$ cat config.mk
export PLATFORM = asap7
export DESIGN_NAME = tile_line_serializer
export DESIGN_NICKNAME = d
export VERILOG_FILES = /design/src/rtl/tile_line_serializer.sv
export SDC_FILE = /design/constraint.sdc
export NUM_CORES = 1
export LEC_CHECK = 0
export BUFFER_PORTS_ARGS = -buffer_cell BUFx4_ASAP7_75t_R
export CORE_AREA = 3 3 10.5 16.2
export CORNER = BC
export DETAILED_ROUTE_END_ITERATION = 10
export DIE_AREA = 0 0 13.5 19.2
export PLACE_DENSITY_LB_ADDON = 0.08
export SLEW_MARGIN = 20
export SYNTH_ARGS = -nofsm -noshare
export SYNTH_HDL_FRONTEND = slang
export SYNTH_SLANG_ARGS = --single-unit
$ cat constraint.sdc
# times in ps, capacitances in fF
create_clock -name i_clk -period 350 [get_ports i_clk]
set_clock_uncertainty 20 [all_clocks]
set_input_delay 105 -clock i_clk [delete_from_list [all_inputs] [get_ports i_clk]]
set_output_delay 105 -clock i_clk [all_outputs]
set_load 1 [all_outputs]
$ cat src/rtl/tile_line_serializer.sv
// tile_line_serializer
//
// Re-serializes m-element result tiles into a raster pixel stream, one element
// per cycle, and tracks the column/row of the element on the output. A 2-entry
// tile FIFO sits between the two valid/ready interfaces so that upstream and
// downstream can stall independently.
//
// Parameters:
//   W   pixels per output line (multiple of m)
//   H   lines per frame
//   m   elements per input tile
//   DW  bits per element
//
// Ports:
//   i_clk            clock, rising edge
//   i_rst            asynchronous active-low reset
//   i_tile           input tile, element j at bits [(m-1-j)*DW +: DW]
//   i_tile_valid     i_tile is valid
//   o_tile_ready     a tile can be accepted this cycle
//   o_data           current element
//   o_data_valid     o_data is valid
//   i_data_ready     downstream accepts o_data
//   o_last_in_line   o_data is at column W-1
//   o_last_in_frame  o_data is at column W-1 of row H-1
//   o_col, o_row     position of o_data in the frame

module tile_line_serializer #(
    parameter int unsigned W  = 512,
    parameter int unsigned H  = 512,
    parameter int unsigned m  = 2,
    parameter int unsigned DW = 8
) (
    input  logic                 i_clk,
    input  logic                 i_rst,
    input  logic [m*DW-1:0]      i_tile,
    input  logic                 i_tile_valid,
    output logic                 o_tile_ready,
    output logic [DW-1:0]        o_data,
    output logic                 o_data_valid,
    input  logic                 i_data_ready,
    output logic                 o_last_in_line,
    output logic                 o_last_in_frame,
    output logic [$clog2(W)-1:0] o_col,
    output logic [$clog2(H)-1:0] o_row
);

    localparam int unsigned TW = m * DW;
    localparam int unsigned CW = $clog2(W);
    localparam int unsigned RW = $clog2(H);
    localparam int unsigned EW = (m > 1) ? $clog2(m) : 1;

    logic [TW-1:0] tile_q [2];
    logic          wr_ptr_q;
    logic          rd_ptr_q;
    logic [1:0]    count_q;
    logic [1:0]    count_d;
    logic [EW-1:0] elem_idx_q;
    logic [CW-1:0] col_q;
    logic [RW-1:0] row_q;
    // Holds o_tile_ready low during reset and until the first edge after release.
    logic          rst_done_q;

    logic          tile_ready;
    logic          data_valid;
    logic          push;
    logic          xfer;
    logic          last_elem;
    logic          pop;
    logic          col_wrap;
    logic [TW-1:0] head;
    logic [DW-1:0] head_elem;

    assign tile_ready = rst_done_q && (count_q != 2'd2);
    assign data_valid = (count_q != 2'd0);
    assign push       = i_tile_valid && tile_ready;
    assign xfer       = data_valid && i_data_ready;
    assign last_elem  = (elem_idx_q == EW'(m - 1));
    assign pop        = xfer && last_elem;
    assign col_wrap   = (col_q == CW'(W - 1));

    // Element select from the registered head tile; leftmost pixel sits in the MSBs.
    always_comb begin
        head      = tile_q[rd_ptr_q];
        head_elem = '0;
        for (int unsigned j = 0; j < m; j++) begin
            if (elem_idx_q == EW'(j)) begin
                head_elem = head[(m-1-j)*DW +: DW];
            end
        end
    end

    // A simultaneous push and pop leaves the occupancy unchanged.
    always_comb begin
        count_d = count_q;
        if (push && !pop) begin
            count_d = count_q + 2'd1;
        end else if (pop && !push) begin
            count_d = count_q - 2'd1;
        end
    end

    always_ff @(posedge i_clk or negedge i_rst) begin
        if (!i_rst) begin
            tile_q[0]  <= '0;
            tile_q[1]  <= '0;
            wr_ptr_q   <= 1'b0;
            rd_ptr_q   <= 1'b0;
            count_q    <= 2'd0;
            elem_idx_q <= '0;
            col_q      <= '0;
            row_q      <= '0;
            rst_done_q <= 1'b0;
        end else begin
            rst_done_q <= 1'b1;
            count_q    <= count_d;

            if (push) begin
                tile_q[wr_ptr_q] <= i_tile;
                wr_ptr_q         <= ~wr_ptr_q;
            end

            if (xfer) begin
                if (last_elem) begin
                    elem_idx_q <= '0;
                    rd_ptr_q   <= ~rd_ptr_q;
                end else begin
                    elem_idx_q <= elem_idx_q + EW'(1);
                end

                if (col_wrap) begin
                    col_q <= '0;
                    if (row_q == RW'(H - 1)) begin
                        row_q <= '0;
                    end else begin
                        row_q <= row_q + RW'(1);
                    end
                end else begin
                    col_q <= col_q + CW'(1);
                end
            end
        end
    end

    assign o_tile_ready    = tile_ready;
    assign o_data_valid    = data_valid;
    assign o_data          = data_valid ? head_elem : '0;
    assign o_col           = col_q;
    assign o_row           = row_q;
    assign o_last_in_line  = data_valid && col_wrap;
    assign o_last_in_frame = data_valid && col_wrap && (row_q == RW'(H - 1));

endmodule

# Word-level counts from Yosys, hierarchy flattened
# Cells that the tools add are included.
# totals
ff_bits,56
input_bits,20
out_inout_bits,30
wordCells,52
# op_classes
add_sub_neg,5
n_lt_le_gt_ge,3
n_eq_ne,3
n_mux,13
bitwise_logic,4
n_reduce_logical,15
# ops
operator,count
$mux 16,4
$bwmux 32,1
$add 9x1->9 const B,2
$eq 9x9->1 const B,2
$mux 9,2
$demux 16 s1,1
$mux 8,2
$logic_and 1x1->1,9
$ge 2x2->1 const B,2
$mux 2,2
$not 1->2,2
$reduce_and 2->1,2
$reduce_bool 2->1,2
$add 2x1->2 const B,1
$logic_not 1->1,2
$lt 2x1->1 const B,1
$ne 2x2->1 const B,1
$not 1->1,2
$sub 2x1->2 const B,1
$add 1x1->1 const B,1
$mux 1,1

# Longest topological paths before layout
# Gate-level depths: netlist (run 1).
# logic_depth
depth_word,7
ltp_mapped,6
ltp_nobuf,5

# Worst setup path before layout (run 1)
# Ideal clock, no wire load.
# synth_path
kind,reg2out
start,"reg col_q[1], in the netlist o_col[1]"
end,out o_last_in_frame
arrival_ps,168.9
setup_slack_ps,56.1
path_stages_with_launch,6
path_buffers,1
path_cell_list,DFFASRHQNx1 > OR3x2 > OR5x1 > BUFx6f > OR4x1 > INVx1
# synth_between
elab_chain_len,3
# synth_rtl
element,line,rtl
from (decl),58,logic [CW-1:0] col_q;
from (signal assigned),138,col_q <= col_q + CW'(1);
$eq 9x9->1,79,assign col_wrap = (col_q == CW'(W - 1));
$logic_and 1x1->1 (2 in a row),150,assign o_last_in_frame = data_valid && col_wrap && (row_q == RW'(H - 1));
to (decl),42,"output logic o_last_in_frame,"
# No other way between the ends.

# Worst setup path in the final report (run 1)
# layout_path
start,"reg row_q[2], in the netlist o_row[2]"
end,out o_last_in_frame
# layout_between
elab_chain_len,2
# layout_rtl
element,line,rtl
from (decl),59,logic [RW-1:0] row_q;
from (signal assigned),135,row_q <= row_q + RW'(1);
$eq 9x9->1,150,
$logic_and 1x1->1,150,
# No other way between the ends.

==> results of run 1 <==
layout make-up:
type / instances / area (um2) / share of cell area
flip-flops and latches: 56 / 21.2 / 0.400
multi-input cells: 166 / 17.9 / 0.337
repair buffers: 59 / 5.88 / 0.111
well taps: 96 / 2.80 / 0.0528
tie cells: 57 / 2.49 / 0.0470
inverters: 43 / 1.88 / 0.0354
clock buffers: 7 / 0.816 / 0.0154
clock inverters: 1 / 0.0729 / 0.00137
power groups by stage:
stage	Sequential (W)	Combinational [W]	Clock (W)
final	0.000445	0.000600	0.000137
after global routing	0.000453	0.000635	0.000145
after CTS	0.000446	0.000610	0.000139
after detailed placement	0.000457	0.000598	0
after global placement	0.000455	0.000595	0
after floorplan	0.000437	0.000466	0
flip-flops by register name (all words and copies together), names as in the netlist:
register	flops
count_q	2
wr_ptr_q	1
rst_done_q	1
rd_ptr_q	1
o_row	9
o_col	9
elem_idx_q	1
tile_q	32
worst register-to-register path, stage by stage, from the launching register on:
cell	delay [ps]
DFFASRHQNx1	56
AND2x2	25
INVx1	33
NAND2x1	58
OR4x2	46
XNOR2x2	21
cells by family after synthesis:
| group | Yosys count | share of synthesized area |
|---|---|---|
| XOR/XNOR | 19 | 0.0732 |
| AO/OA/AOI/OAI | 81 | 0.205 |
| buffers and inverters | 61 | 0.0770 |
| other | 1 | 0.00103 |
| flip-flops | 56 | 0.500 |
| AND/OR/NAND/NOR | 66 | 0.143 |
per-layer routing:
layer / routed length [um] / vias to the layer above / share of wire / GRT usage
M1: - / 1090 / - / -
M2: 322 / 1605 / 0.34 / 0.0841
M3: 475 / 119 / 0.50 / 0.0923
M4: 103 / 30 / 0.11 / 0.0240
M5: 46 / 0 / 0.049 / 0.0166
M6: 0 / 0 / 0 / 0
M7: 0 / - / 0 / 0
per-stage QoR:
step | cell area [um2] | cells | total power (W) | util | hold slack [ps]
2_1_floorplan | 44.9 | 340 | 0.000903 | - | 25.7
3_5_place_dp | 51.8 | 473 | 0.00105 | 0.537 | 26.3
3_3_place_gp | 51.8 | 473 | 0.00105 | 0.537 | 26.3
4_1_cts | 53.1 | 485 | 0.00120 | 0.549 | 27.0
5_1_grt | 53.1 | 485 | 0.00123 | 0.549 | 29.3
6_report | 53.1 | 485 | 0.00118 | 0.549 | 26.6
placed cells by master (no fill, tap or decap), types with 2 or more instances in the layout:
| master | Yosys | routed |
|---|---|---|
| TIEHIx1 | 1 | 57 |
| DFFASRHQNx1 | 56 | 56 |
| BUFx4 | 0 | 54 |
| INVx1 | 43 | 43 |
| OA21x2 | 26 | 26 |
| OR3x1 | 25 | 25 |
| OA211x2 | 18 | 18 |
| NAND2x1 | 17 | 17 |
| AO21x1 | 16 | 16 |
| AOI21x1 | 15 | 15 |
| XNOR2x2 | 15 | 15 |
| BUFx3 | 0 | 10 |
| AND2x2 | 8 | 8 |
| OR4x1 | 7 | 7 |
| OAI21x1 | 5 | 5 |
| OR5x1 | 4 | 4 |
| XNOR2x1 | 4 | 4 |
| OR4x2 | 2 | 2 |
worst max path at each step:
| stage | startpoint | endpoint | slack [ps] | depth (start not counted) |
|---|---|---|---|---|
| 2_1_floorplan | o_col[1] | o_last_in_frame | 56 | 5 |
| 3_3_place_gp | o_row[0] | o_last_in_frame | 45 | 5 |
| 3_5_place_dp | o_row[0] | o_last_in_frame | 44 | 5 |
| 4_1_cts | o_row[2] | o_last_in_frame | 5 | 5 |
| 5_1_grt | o_row[1] | o_last_in_frame | 0.4 | 5 |
| 6_report | o_row[2] | o_last_in_frame | 7 | 5 |
repair_timing:
item / 4_1_cts / 5_1_grt
gates cloned: 0 / 0
setup endpoints to repair: 1 / 1
pin swaps: 0 / 1
setup buffers: 4 / 0
==> impl_metrics.prom, run 1 <==
# TYPE chip_impl_metric gauge
chip_impl_info{name="unrepaired_setup_endpoints_after_global_routing",value="no"} 1
chip_impl_metric{name="cts_htree_levels",unit=""} 2
chip_impl_metric{name="buffer_ports.inserted",unit=""} 49
chip_impl_info{name="synth_most_common_cell",value="DFFASRHQNx1"} 1
chip_impl_metric{name="clk-insertion-delay-late",unit="ps"} 45
chip_impl_metric{name="wl",unit="um"} 947
chip_impl_metric{name="tns",unit="ps"} 0
chip_impl_info{name="worst_r2r_startpoint",value="count_q[0]"} 1
chip_impl_metric{name="count_of_inserted_antenna_diode_cells",unit=""} 0
chip_impl_metric{name="filler_cell_count",unit=""} 545
chip_impl_metric{name="min_path_cells",unit=""} 2
chip_impl_metric{name="vias",unit=""} 2844
chip_impl_metric{name="dp.final_hpwl",unit="um"} 687
chip_impl_info{name="tritoncts",value="built"} 1
chip_impl_metric{name="drt_drc_violations_left",unit=""} 0
chip_impl_info{name="synth.area.top_cells",value="DFFASRHQNx1 50%, OA21x2 6.3%, XNOR2x2 5.7%"} 1
chip_impl_metric{name="final.min_clock_period",unit="ps"} 343
chip_impl_metric{name="max_vdd_drop",unit="uV"} 4530
chip_impl_metric{name="synth_area",unit="um2"} 42.4
chip_impl_metric{name="clockBufferDepth",unit=""} 2
chip_impl_metric{name="initial_utilization",unit=""} 0.439
chip_impl_metric{name="setup-violations-final",unit=""} 0
chip_impl_metric{name="floorplan.die.width",unit="um"} 13.5
chip_impl_metric{name="clock_sink_count",unit=""} 56
chip_impl_metric{name="worstRegToRegCells",unit=""} 5
chip_impl_metric{name="die_height",unit="um"} 19.2
chip_impl_info{name="yosys_most_used_dff",value="DFFASRHQNx1"} 1
chip_impl_metric{name="place_congestion",unit=""} 0.538
chip_impl_metric{name="average_wire_per_standard_cell",unit="um"} 1.95
chip_impl_metric{name="report.final.hold_viol_count",unit=""} 0
chip_impl_metric{name="final-max-slew-violation-count",unit=""} 0
chip_impl_info{name="outcome",value="complete, no violations"} 1
chip_impl_info{name="cpMostUsedCell",value="OR4x1"} 1
chip_impl_metric{name="track_usage",unit=""} 0.0446
chip_impl_info{name="type_of_element_capturing_the_critical_path",value="primary output"} 1
chip_impl_metric{name="antenna_violating_nets_left",unit=""} 0
chip_impl_metric{name="worstPathBufferInverterCount",unit=""} 2
chip_impl_metric{name="share_clk_of_total_power",unit=""} 0.116
chip_impl_metric{name="ys_async_sr_fraction",unit=""} 1.00
chip_impl_info{name="rr_endpoint",value="o_col[5]"} 1
chip_impl_metric{name="cts_buffers",unit=""} 5
chip_impl_metric{name="yosys_register_bits",unit=""} 56
chip_impl_metric{name="synth_top_area_share",unit=""} 0.500
chip_impl_metric{name="seq_area_frac_synth",unit=""} 0.500
chip_impl_metric{name="maxCapViolations",unit=""} 0
chip_impl_info{name="cp_top_family",value="simple AND/OR/NAND/NOR gates"} 1
chip_impl_metric{name="placeableCoreArea",unit="um2"} 96.6
chip_impl_metric{name="grt_max_degree",unit=""} 57
chip_impl_metric{name="power.switching",unit="W"} 0.000415
chip_impl_metric{name="timing.final.crit_share",unit=""} 0.979
chip_impl_metric{name="dpl_worst_slack",unit="ps"} 43.8
chip_impl_metric{name="drt_pass1_iterations",unit=""} 4
chip_impl_info{name="min-delay-start",value="o_row[3]"} 1
chip_impl_info{name="synth_largest_area_cell",value="DFFASRHQNx1"} 1
chip_impl_info{name="timing.hold.worst.class",value="register to register"} 1
chip_impl_info{name="worst_setup_start_kind",value="register"} 1
chip_impl_metric{name="p_leak",unit="nW"} 25.4
chip_impl_metric{name="grt-ovfl-total",unit=""} 0
chip_impl_metric{name="slew_hr",unit=""} 0.604
chip_impl_metric{name="grt_pass1_wl",unit="um"} 1470
chip_impl_info{name="timing.critical_path.slowest_stage_cell",value="DFFASRHQNx1"} 1
chip_impl_metric{name="postLayoutSetupSlackWorst",unit="ps"} 7.31
chip_impl_metric{name="drtIter0Drc",unit=""} 135
chip_impl_info{name="cp_cell_sequence",value="OR4x1, OR5x1, OR4x1, INVx1, BUFx4"} 1
chip_impl_metric{name="fin_nets",unit=""} 408
chip_impl_metric{name="power.share.sequential",unit=""} 0.377
chip_impl_metric{name="p_comb_frac",unit=""} 0.508
chip_impl_metric{name="hold_buffers",unit=""} 0
chip_impl_metric{name="avg_inst_size_synth",unit="um2"} 0.149
chip_impl_metric{name="synthesis.instances",unit=""} 284
chip_impl_metric{name="cts_resized",unit=""} 0
chip_impl_metric{name="proportion_of_layout_cells_with_a_drive_suffix_above_1",unit=""} 0.355
chip_impl_metric{name="num_rows",unit=""} 48
chip_impl_metric{name="power.internal",unit="W"} 0.000767
chip_impl_metric{name="cellPowerDensity",unit="nW/um2"} 22300
chip_impl_metric{name="synthesis.yosys.warnings",unit=""} 1
chip_impl_info{name="most_numerous_cell_types_in_the_synthesized_netlist",value="56 x DFFASRHQNx1, 43 x INVx1, 26 x OA21x2"} 1
chip_impl_metric{name="worst_margin_pin_slew",unit="ps"} 127
chip_impl_metric{name="regToRegSetupSlack",unit="ps"} 78
chip_impl_info{name="hold_path_end",value="o_row[3]"} 1
chip_impl_info{name="clk_root_buffer_cell",value="BUFx4"} 1
chip_impl_info{name="path_class",value="register to primary output"} 1
chip_impl_metric{name="floorplan.io_pins",unit=""} 50
chip_impl_metric{name="fp.dieArea",unit="um2"} 259
chip_impl_metric{name="fmax",unit="MHz"} 2920
chip_impl_metric{name="synth.distinct_cells",unit=""} 22
chip_impl_metric{name="timing.critical_path.required",unit="ps"} 225
chip_impl_metric{name="clkTransAtPathRegs",unit="ps"} 24
chip_impl_metric{name="p_sw_frac",unit=""} 0.351
chip_impl_metric{name="grt_pass1_vias",unit=""} 2816
chip_impl_metric{name="area_delta_synth_final",unit="%"} 25.1
chip_impl_metric{name="critPathArrivalTime",unit="ps"} 218
chip_impl_metric{name="critical_path.max_stage_delay",unit="ps"} 48
chip_impl_metric{name="worst-path-max-fanout",unit=""} 5
chip_impl_metric{name="route.detailed.vias_per_inst",unit=""} 5.86
Power figures use the tool's default switching activity.
==> run 2, diff against run 1 <==
==> constraint.sdc (replaced) <==
# times in ps, capacitances in fF
create_clock -name i_clk -period 330 [get_ports i_clk]
set_clock_uncertainty 20 [all_clocks]
set_input_delay 99 -clock i_clk [delete_from_list [all_inputs] [get_ports i_clk]]
set_output_delay 99 -clock i_clk [all_outputs]
set_load 1 [all_outputs]
==> run 2 against run 1 <==
Compared with the run above: sequential share of layout area decreased by 0.67 points; die area unchanged; core utilization increased by 0.94 points; routed wire length increased by 0.63%; non-clock buffer count increased by 9; clock power increased by 7%; critical path depth unchanged; sequential power increased by 4.9%; global-route usage about the same; combinational power increased by 8.0%; count of clock-buffer cells in the layout unchanged; register-to-register slack got worse by 9 ps; largest cell class unchanged.
==> impl_metrics.prom, run 2 (synthesis results as in run 1) <==
# TYPE chip_impl_metric gauge
chip_impl_info{name="outcome",value="complete, no violations"} 1
chip_impl_metric{name="proportion_of_layout_cells_with_a_drive_suffix_above_1",unit=""} 0.369
chip_impl_info{name="rr_endpoint",value="o_col[5]"} 1
chip_impl_metric{name="antenna_violating_nets_left",unit=""} 0
chip_impl_info{name="type_of_element_capturing_the_critical_path",value="primary output"} 1
chip_impl_metric{name="clkTransAtPathRegs",unit="ps"} 22
chip_impl_metric{name="p_sw_frac",unit=""} 0.349
chip_impl_metric{name="drt_drc_violations_left",unit=""} 0
chip_impl_info{name="clk_root_buffer_cell",value="BUFx4"} 1
chip_impl_metric{name="timing.final.crit_share",unit=""} 0.987
chip_impl_metric{name="clockBufferDepth",unit=""} 2
chip_impl_metric{name="fp.dieArea",unit="um2"} 259
chip_impl_metric{name="die_height",unit="um"} 19.2
chip_impl_info{name="unrepaired_setup_endpoints_after_global_routing",value="yes"} 1
chip_impl_metric{name="p_comb_frac",unit=""} 0.514
chip_impl_metric{name="power.share.sequential",unit=""} 0.370
chip_impl_metric{name="worst-path-max-fanout",unit=""} 2
chip_impl_metric{name="fmax",unit="MHz"} 3070
chip_impl_info{name="layout_common_cells",value="57 x TIEHIx1, 56 x DFFASRHQNx1, 53 x BUFx4, 43 x INVx1, 26 x OA21x2"} 1
chip_impl_metric{name="p_leak",unit="nW"} 26.9
chip_impl_metric{name="post_layout_instance_count_excluding_filler_cells",unit=""} 494
chip_impl_metric{name="regToRegSetupSlack",unit="ps"} 69
chip_impl_metric{name="grt-ovfl-total",unit=""} 0
chip_impl_info{name="timing.critical_path.slowest_stage_cell",value="DFFASRHQNx1"} 1
chip_impl_info{name="timing.hold.worst.class",value="register to register"} 1
chip_impl_metric{name="placeableCoreArea",unit="um2"} 96.6
chip_impl_metric{name="buffer_ports.inserted",unit=""} 49
chip_impl_metric{name="clk-insertion-delay-late",unit="ps"} 44
chip_impl_metric{name="setup-violations-final",unit=""} 0
chip_impl_metric{name="placed_cell_area",unit="um2"} 52.0
chip_impl_metric{name="num_rows",unit=""} 48
chip_impl_metric{name="area_delta_synth_final",unit="%"} 27.2
chip_impl_info{name="worst_r2r_startpoint",value="count_q[0]"} 1
chip_impl_metric{name="track_usage",unit=""} 0.0448
chip_impl_metric{name="worst_margin_pin_slew",unit="ps"} 144
chip_impl_metric{name="timing.critical_path.required",unit="ps"} 211
chip_impl_metric{name="drtIter0Drc",unit=""} 67
chip_impl_metric{name="numPlacedInstances",unit=""} 475
chip_impl_metric{name="final.min_clock_period",unit="ps"} 326
chip_impl_metric{name="power.switching",unit="W"} 0.000440
chip_impl_metric{name="vias",unit=""} 2905
chip_impl_metric{name="hold_buffers",unit=""} 0
chip_impl_metric{name="post-layout-total-power",unit="W"} 0.00126
chip_impl_metric{name="cellPowerDensity",unit="nW/um2"} 23400
chip_impl_metric{name="power.internal",unit="W"} 0.000821
chip_impl_metric{name="fin_nets",unit=""} 417
chip_impl_metric{name="m3RoutedLength",unit="um"} 476
chip_impl_metric{name="dp.final_hpwl",unit="um"} 689
chip_impl_metric{name="wl",unit="um"} 953
chip_impl_metric{name="clock_sink_count",unit=""} 56
chip_impl_metric{name="hold_slack",unit="ps"} 26.8
chip_impl_metric{name="postLayoutSetupSlackWorst",unit="ps"} 4.36
chip_impl_metric{name="floorplan.io_pins",unit=""} 50
chip_impl_metric{name="route.detailed.vias_per_inst",unit=""} 5.88
chip_impl_metric{name="max_vdd_drop",unit="uV"} 5440
chip_impl_metric{name="floorplan.die.width",unit="um"} 13.5
chip_impl_metric{name="critPathArrivalTime",unit="ps"} 207
chip_impl_metric{name="largest_register_ff_count",unit=""} 32
chip_impl_metric{name="final-max-slew-violation-count",unit=""} 0
chip_impl_metric{name="grt_pass1_vias",unit=""} 2826
chip_impl_info{name="tritoncts",value="built"} 1
chip_impl_metric{name="critical_path.max_stage_delay",unit="ps"} 46
chip_impl_metric{name="grt_max_degree",unit=""} 57
chip_impl_metric{name="worstRegToRegCells",unit=""} 6
chip_impl_metric{name="slew_hr",unit=""} 0.550
chip_impl_metric{name="initial_utilization",unit=""} 0.439
chip_impl_metric{name="routedLengthm2",unit="um"} 316
chip_impl_metric{name="post-route-cell-area",unit="um2"} 54.0
chip_impl_metric{name="drt_pass1_iterations",unit=""} 4
chip_impl_metric{name="maxCapViolations",unit=""} 0
chip_impl_metric{name="dpl_worst_slack",unit="ps"} 36.3
chip_impl_info{name="min-delay-start",value="o_row[3]"} 1
chip_impl_metric{name="report.final.hold_viol_count",unit=""} 0
chip_impl_metric{name="place_congestion",unit=""} 0.542
chip_impl_metric{name="min_path_cells",unit=""} 2
chip_impl_metric{name="average_wire_per_standard_cell",unit="um"} 1.93
chip_impl_metric{name="route.m4.wl",unit="um"} 112
chip_impl_info{name="hold_path_end",value="o_row[3]"} 1
chip_impl_metric{name="share_clk_of_total_power",unit=""} 0.116
chip_impl_info{name="path_class",value="register to primary output"} 1
chip_impl_metric{name="cts_htree_levels",unit=""} 2
chip_impl_metric{name="cts_buffers",unit=""} 5
chip_impl_info{name="worst_setup_start_kind",value="register"} 1
chip_impl_metric{name="grt_pass1_wl",unit="um"} 1490
chip_impl_info{name="cp_cell_sequence",value="OR3x2, OR5x1, OR4x1, INVx1, BUFx4f"} 1
chip_impl_metric{name="count_of_inserted_antenna_diode_cells",unit=""} 0
chip_impl_info{name="final_common_cell",value="TIEHIx1"} 1
chip_impl_info{name="largest-register",value="tile_q"} 1
## run 2: worst max-delay path by stage
| stage | startpoint | cells after the start | slack, ps | to |
|---|---|---|---|---|
| after global placement | o_col[1] | 5 | 38 | o_last_in_frame |
| after detailed placement | o_col[0] | 5 | 36 | o_last_in_frame |
| final | o_col[2] | 5 | 4 | o_last_in_frame |
| after global routing | o_col[2] | 5 | -4 | o_last_in_frame |
| after floorplan | o_col[1] | 5 | 42 | o_last_in_frame |
| after CTS | o_col[2] | 5 | 0.5 | o_last_in_frame |
## run 2: metal layers
| layer | GRT usage | part of all wire | up-vias |
|---|---|---|---|
| M3 | 0.0909 | 0.50 | 151 |
| M1 | - | - | 1107 |
| M5 | 0.0192 | 0.049 | 0 |
| M2 | 0.0837 | 0.33 | 1618 |
| M4 | 0.0254 | 0.12 | 29 |
| M6 | 0 | 0 | 0 |
| M7 | 0 | 0 | - |
## run 2: power groups by stage
stage / clock network (W) / registers [W] / logic (W)
final: 0.000147 / 0.000467 / 0.000648
after floorplan: 0 / 0.000463 / 0.000495
after detailed placement: 0 / 0.000482 / 0.000638
after CTS: 0.000150 / 0.000468 / 0.000658
after global routing: 0.000156 / 0.000475 / 0.000683
after global placement: 0 / 0.000480 / 0.000636
## run 2: timing repair
item | in CTS | in global routing
pin swaps | 3 | 5
gates resized for setup | 0 | 2
hold endpoints to repair | 0 | 0
endpoints found under the setup margin | 2 | 2
setup buffers | 7 | 4
## run 2: final cells by class
class	instances	area [um2]
clock buffers	7	0.860
repair buffers	68	6.74
flip-flops and latches	56	21.2
inverters	43	1.88
clock inverters	1	0.0729
multi-input cells	166	17.9
fillers	569	42.6
well taps	96	2.80
tie cells	57	2.49
## run 2: per-stage QoR
stage | TNS (ps) | utilization
final | 0 | 0.559
after global routing | -3.85 | 0.559
after CTS | 0 | 0.554
after detailed placement | 0 | 0.538
after global placement | 0 | 0.538
after floorplan | 0 | -
## run 2: critical path, delay by kind of cell, from the launching register on
family / cells / cell delay, ps
and+or+nand+nor: 3 / 94
DFF: 1 / 46
buffers and inverters: 2 / 21
==> run 3, diff against run 2 <==
--- a/constraint.sdc
+++ b/constraint.sdc
@@ -3,4 +3,4 @@
 set_clock_uncertainty 20 [all_clocks]
 set_input_delay 99 -clock i_clk [delete_from_list [all_inputs] [get_ports i_clk]]
 set_output_delay 99 -clock i_clk [all_outputs]
-set_load 1 [all_outputs]
+set_load 5 [all_outputs]
==> run 3 against run 2 <==
Compared with the run above: global-route usage is essentially flat; clock power decreased by 6%; register-to-register slack improved by 19 ps; design area fell by 0.59%; final cell count decreased by 0.81%; hold slack worse by 0.78 ps; combinational power increased by 13%; flip-flop and latch count unchanged; via count increased by 0.21%; sequential share of layout area increased by 0.24 points; die area stayed put; largest cell class unchanged; largest power group unchanged.
==> impl_metrics.prom, run 3 (synthesis results as in run 1) <==
# TYPE chip_impl_metric gauge
chip_impl_metric{name="count_of_inserted_antenna_diode_cells",unit=""} 0
chip_impl_metric{name="clockBufferDepth",unit=""} 2
chip_impl_info{name="timing.critical_path.slowest_stage_cell",value="DFFASRHQNx1"} 1
chip_impl_metric{name="drtIter0Drc",unit=""} 79
chip_impl_metric{name="worst-path-max-fanout",unit=""} 2
chip_impl_metric{name="average_wire_per_standard_cell",unit="um"} 1.94
chip_impl_metric{name="fin_nets",unit=""} 414
chip_impl_metric{name="grt_pass1_wl",unit="um"} 1490
chip_impl_metric{name="maxCapViolations",unit=""} 0
chip_impl_metric{name="drt_drc_violations_left",unit=""} 0
chip_impl_metric{name="wl",unit="um"} 951
chip_impl_metric{name="floorplan.io_pins",unit=""} 50
chip_impl_info{name="min-delay-start",value="o_row[3]"} 1
chip_impl_metric{name="placeableCoreArea",unit="um2"} 96.6
chip_impl_metric{name="area_delta_synth_final",unit="%"} 26.4
chip_impl_metric{name="tns",unit="ps"} 0
chip_impl_metric{name="power.share.sequential",unit=""} 0.349
chip_impl_metric{name="max_vdd_drop",unit="uV"} 5560
chip_impl_metric{name="routedLengthm2",unit="um"} 313
chip_impl_metric{name="setup-violations-final",unit=""} 0
chip_impl_info{name="hold_path_end",value="o_row[3]"} 1
chip_impl_metric{name="clk-insertion-delay-late",unit="ps"} 44
chip_impl_info{name="worst_setup_start_kind",value="register"} 1
chip_impl_metric{name="p_comb_frac",unit=""} 0.547
chip_impl_metric{name="route.detailed.vias_per_inst",unit=""} 5.94
chip_impl_metric{name="critical_path.max_stage_delay",unit="ps"} 46
chip_impl_info{name="path_class",value="register to primary output"} 1
chip_impl_metric{name="timing.final.crit_share",unit=""} 0.992
chip_impl_metric{name="buffer_ports.inserted",unit=""} 49
chip_impl_metric{name="post-route-cell-area",unit="um2"} 53.6
chip_impl_metric{name="postLayoutCoreUtil",unit=""} 0.555
chip_impl_metric{name="p_sw_frac",unit=""} 0.387
chip_impl_metric{name="grt-ovfl-total",unit=""} 0
chip_impl_info{name="unrepaired_setup_endpoints_after_global_routing",value="yes"} 1
chip_impl_metric{name="place_congestion",unit=""} 0.542
chip_impl_info{name="worst_r2r_startpoint",value="count_q[0]"} 1
chip_impl_info{name="tritoncts",value="built"} 1
chip_impl_metric{name="final.min_clock_period",unit="ps"} 327
chip_impl_metric{name="regToRegSetupSlack",unit="ps"} 88
chip_impl_metric{name="p_leak",unit="nW"} 26.4
chip_impl_metric{name="min_path_cells",unit=""} 2
chip_impl_metric{name="slew_hr",unit=""} 0.593
chip_impl_metric{name="cts_htree_levels",unit=""} 2
chip_impl_metric{name="route.m4.wl",unit="um"} 101
chip_impl_metric{name="clock_sink_count",unit=""} 56
chip_impl_info{name="rr_endpoint",value="o_col[5]"} 1
chip_impl_metric{name="grt_max_degree",unit=""} 57
chip_impl_metric{name="cellPowerDensity",unit="nW/um2"} 24900
chip_impl_metric{name="hold_slack",unit="ps"} 26.0
chip_impl_metric{name="m3RoutedLength",unit="um"} 483
chip_impl_info{name="layout_common_cells",value="57 x TIEHIx1, 56 x DFFASRHQNx1, 52 x BUFx4, 42 x INVx1, 26 x OA21x2"} 1
chip_impl_metric{name="critPathArrivalTime",unit="ps"} 208
chip_impl_metric{name="final-max-slew-violation-count",unit=""} 0
chip_impl_info{name="final_common_cell",value="TIEHIx1"} 1
chip_impl_info{name="largest-register",value="tile_q"} 1
chip_impl_metric{name="worstPathBufferInverterCount",unit=""} 2
chip_impl_info{name="clk_root_buffer_cell",value="BUFx4"} 1
chip_impl_metric{name="track_usage",unit=""} 0.0449
chip_impl_metric{name="initial_utilization",unit=""} 0.439
chip_impl_metric{name="floorplan.die.width",unit="um"} 13.5
chip_impl_metric{name="placed_cell_area",unit="um2"} 52.0
chip_impl_metric{name="grt_pass1_vias",unit=""} 2869
chip_impl_info{name="timing.hold.worst.class",value="register to register"} 1
chip_impl_metric{name="fmax",unit="MHz"} 3050
chip_impl_metric{name="power.internal",unit="W"} 0.000820
chip_impl_metric{name="dp.final_hpwl",unit="um"} 693
chip_impl_metric{name="filler_cell_count",unit=""} 573
chip_impl_metric{name="clkTransAtPathRegs",unit="ps"} 21
chip_impl_metric{name="worst_margin_pin_slew",unit="ps"} 130
chip_impl_metric{name="vias",unit=""} 2911
chip_impl_metric{name="worstRegToRegCells",unit=""} 6
chip_impl_info{name="outcome",value="complete, no violations"} 1
chip_impl_metric{name="die_height",unit="um"} 19.2
chip_impl_metric{name="drt_pass1_iterations",unit=""} 4
chip_impl_info{name="type_of_element_capturing_the_critical_path",value="primary output"} 1
chip_impl_metric{name="num_rows",unit=""} 48
chip_impl_info{name="cp_top_family",value="simple AND/OR/NAND/NOR gates"} 1
chip_impl_metric{name="largest_register_ff_count",unit=""} 32
chip_impl_metric{name="proportion_of_layout_cells_with_a_drive_suffix_above_1",unit=""} 0.365
chip_impl_metric{name="report.final.hold_viol_count",unit=""} 0
chip_impl_metric{name="fp.dieArea",unit="um2"} 259
chip_impl_metric{name="cts_buffers",unit=""} 5
chip_impl_metric{name="power.switching",unit="W"} 0.000517
chip_impl_metric{name="share_clk_of_total_power",unit=""} 0.104
chip_impl_metric{name="antenna_violating_nets_left",unit=""} 0
chip_impl_info{name="cp_cell_sequence",value="OR3x2, OR5x1, OR4x1, INVx1, BUFx6f"} 1
chip_impl_metric{name="timing.critical_path.required",unit="ps"} 211
-- run 3: cell count changes in the layout (fill, tap and decap cells not counted) --
| cell | before | now |
|---|---|---|
| BUFx8 | 2 | 0 |
| INVx1 | 43 | 42 |
| INVx2 | 0 | 1 |
| BUFx4 | 53 | 52 |
| BUFx2 | 0 | 1 |
| INVx3 | 1 | 0 |
| BUFx6f | 1 | 2 |
| BUFx12 | 0 | 1 |
| BUFx3 | 18 | 15 |
-- run 3: layout make-up --
class / instances / area [um2] / share of cell area
Timing Repair Buffer: 65 / 6.52 / 0.122
Inverter: 43 / 1.90 / 0.0353
Sequential cell: 56 / 21.2 / 0.396
Multi-Input combinational cell: 166 / 17.9 / 0.334
Clock buffer: 7 / 0.816 / 0.0152
Tap cell: 96 / 2.80 / 0.0522
Tie cell: 57 / 2.49 / 0.0465
-- run 3: per-stage QoR --
step | instances | worst slack, ps | power, W
after global placement | 475 | 33.8 | 0.00120
after CTS | 490 | -0.0271 | 0.00135
after global routing | 490 | -6.04 | 0.00139
final | 490 | 2.56 | 0.00134
after detailed placement | 475 | 33.1 | 0.00120
after floorplan | 340 | 31.4 | 0.00104
-- run 3: worst min-delay path: stages, from the launching register on --
cell,delay [ps]
DFFASRHQNx1,42
INVx1,10
XNOR2x1,7
-- run 3: metal layers --
layer / GRT usage / vias to the layer above / part of all wire
M5: 0.0186 / 0 / 0.054
M1: - / 1101 / -
M6: 0 / 0 / 0
M2: 0.0829 / 1628 / 0.33
M4: 0.0238 / 35 / 0.11
M7: 0 / - / 0
M3: 0.0937 / 147 / 0.51
-- run 3: worst max path at each step --
stage | cells after the start | to | startpoint | slack [ps]
3_3_place_gp | 5 | o_last_in_frame | o_col[1] | 34
2_1_floorplan | 5 | o_last_in_frame | o_col[1] | 31
5_1_grt | 5 | o_last_in_frame | o_col[1] | -6
3_5_place_dp | 5 | o_last_in_frame | o_col[0] | 33
4_1_cts | 5 | o_last_in_line | o_col[1] | -0.03
6_report | 5 | o_last_in_frame | o_col[0] | 3
-- run 3: repair_timing --
action | in CTS | in global routing
pin swaps | 4 | 3
setup buffers | 8 | 0
hold buffers | 0 | 0
setup endpoints to repair | 2 | 7
gates cloned | 0 | 0
gates resized for setup | 1 | 4
-- run 3: power groups by stage --
| stage | registers [W] | clock network (W) | logic (W) |
|---|---|---|---|
| global route | 0.000474 | 0.000149 | 0.000768 |
| global placement | 0.000480 | 0 | 0.000719 |
| floorplan | 0.000463 | 0 | 0.000577 |
| finish | 0.000467 | 0.000138 | 0.000732 |
| CTS | 0.000467 | 0.000142 | 0.000744 |
| detailed placement | 0.000481 | 0 | 0.000721 |
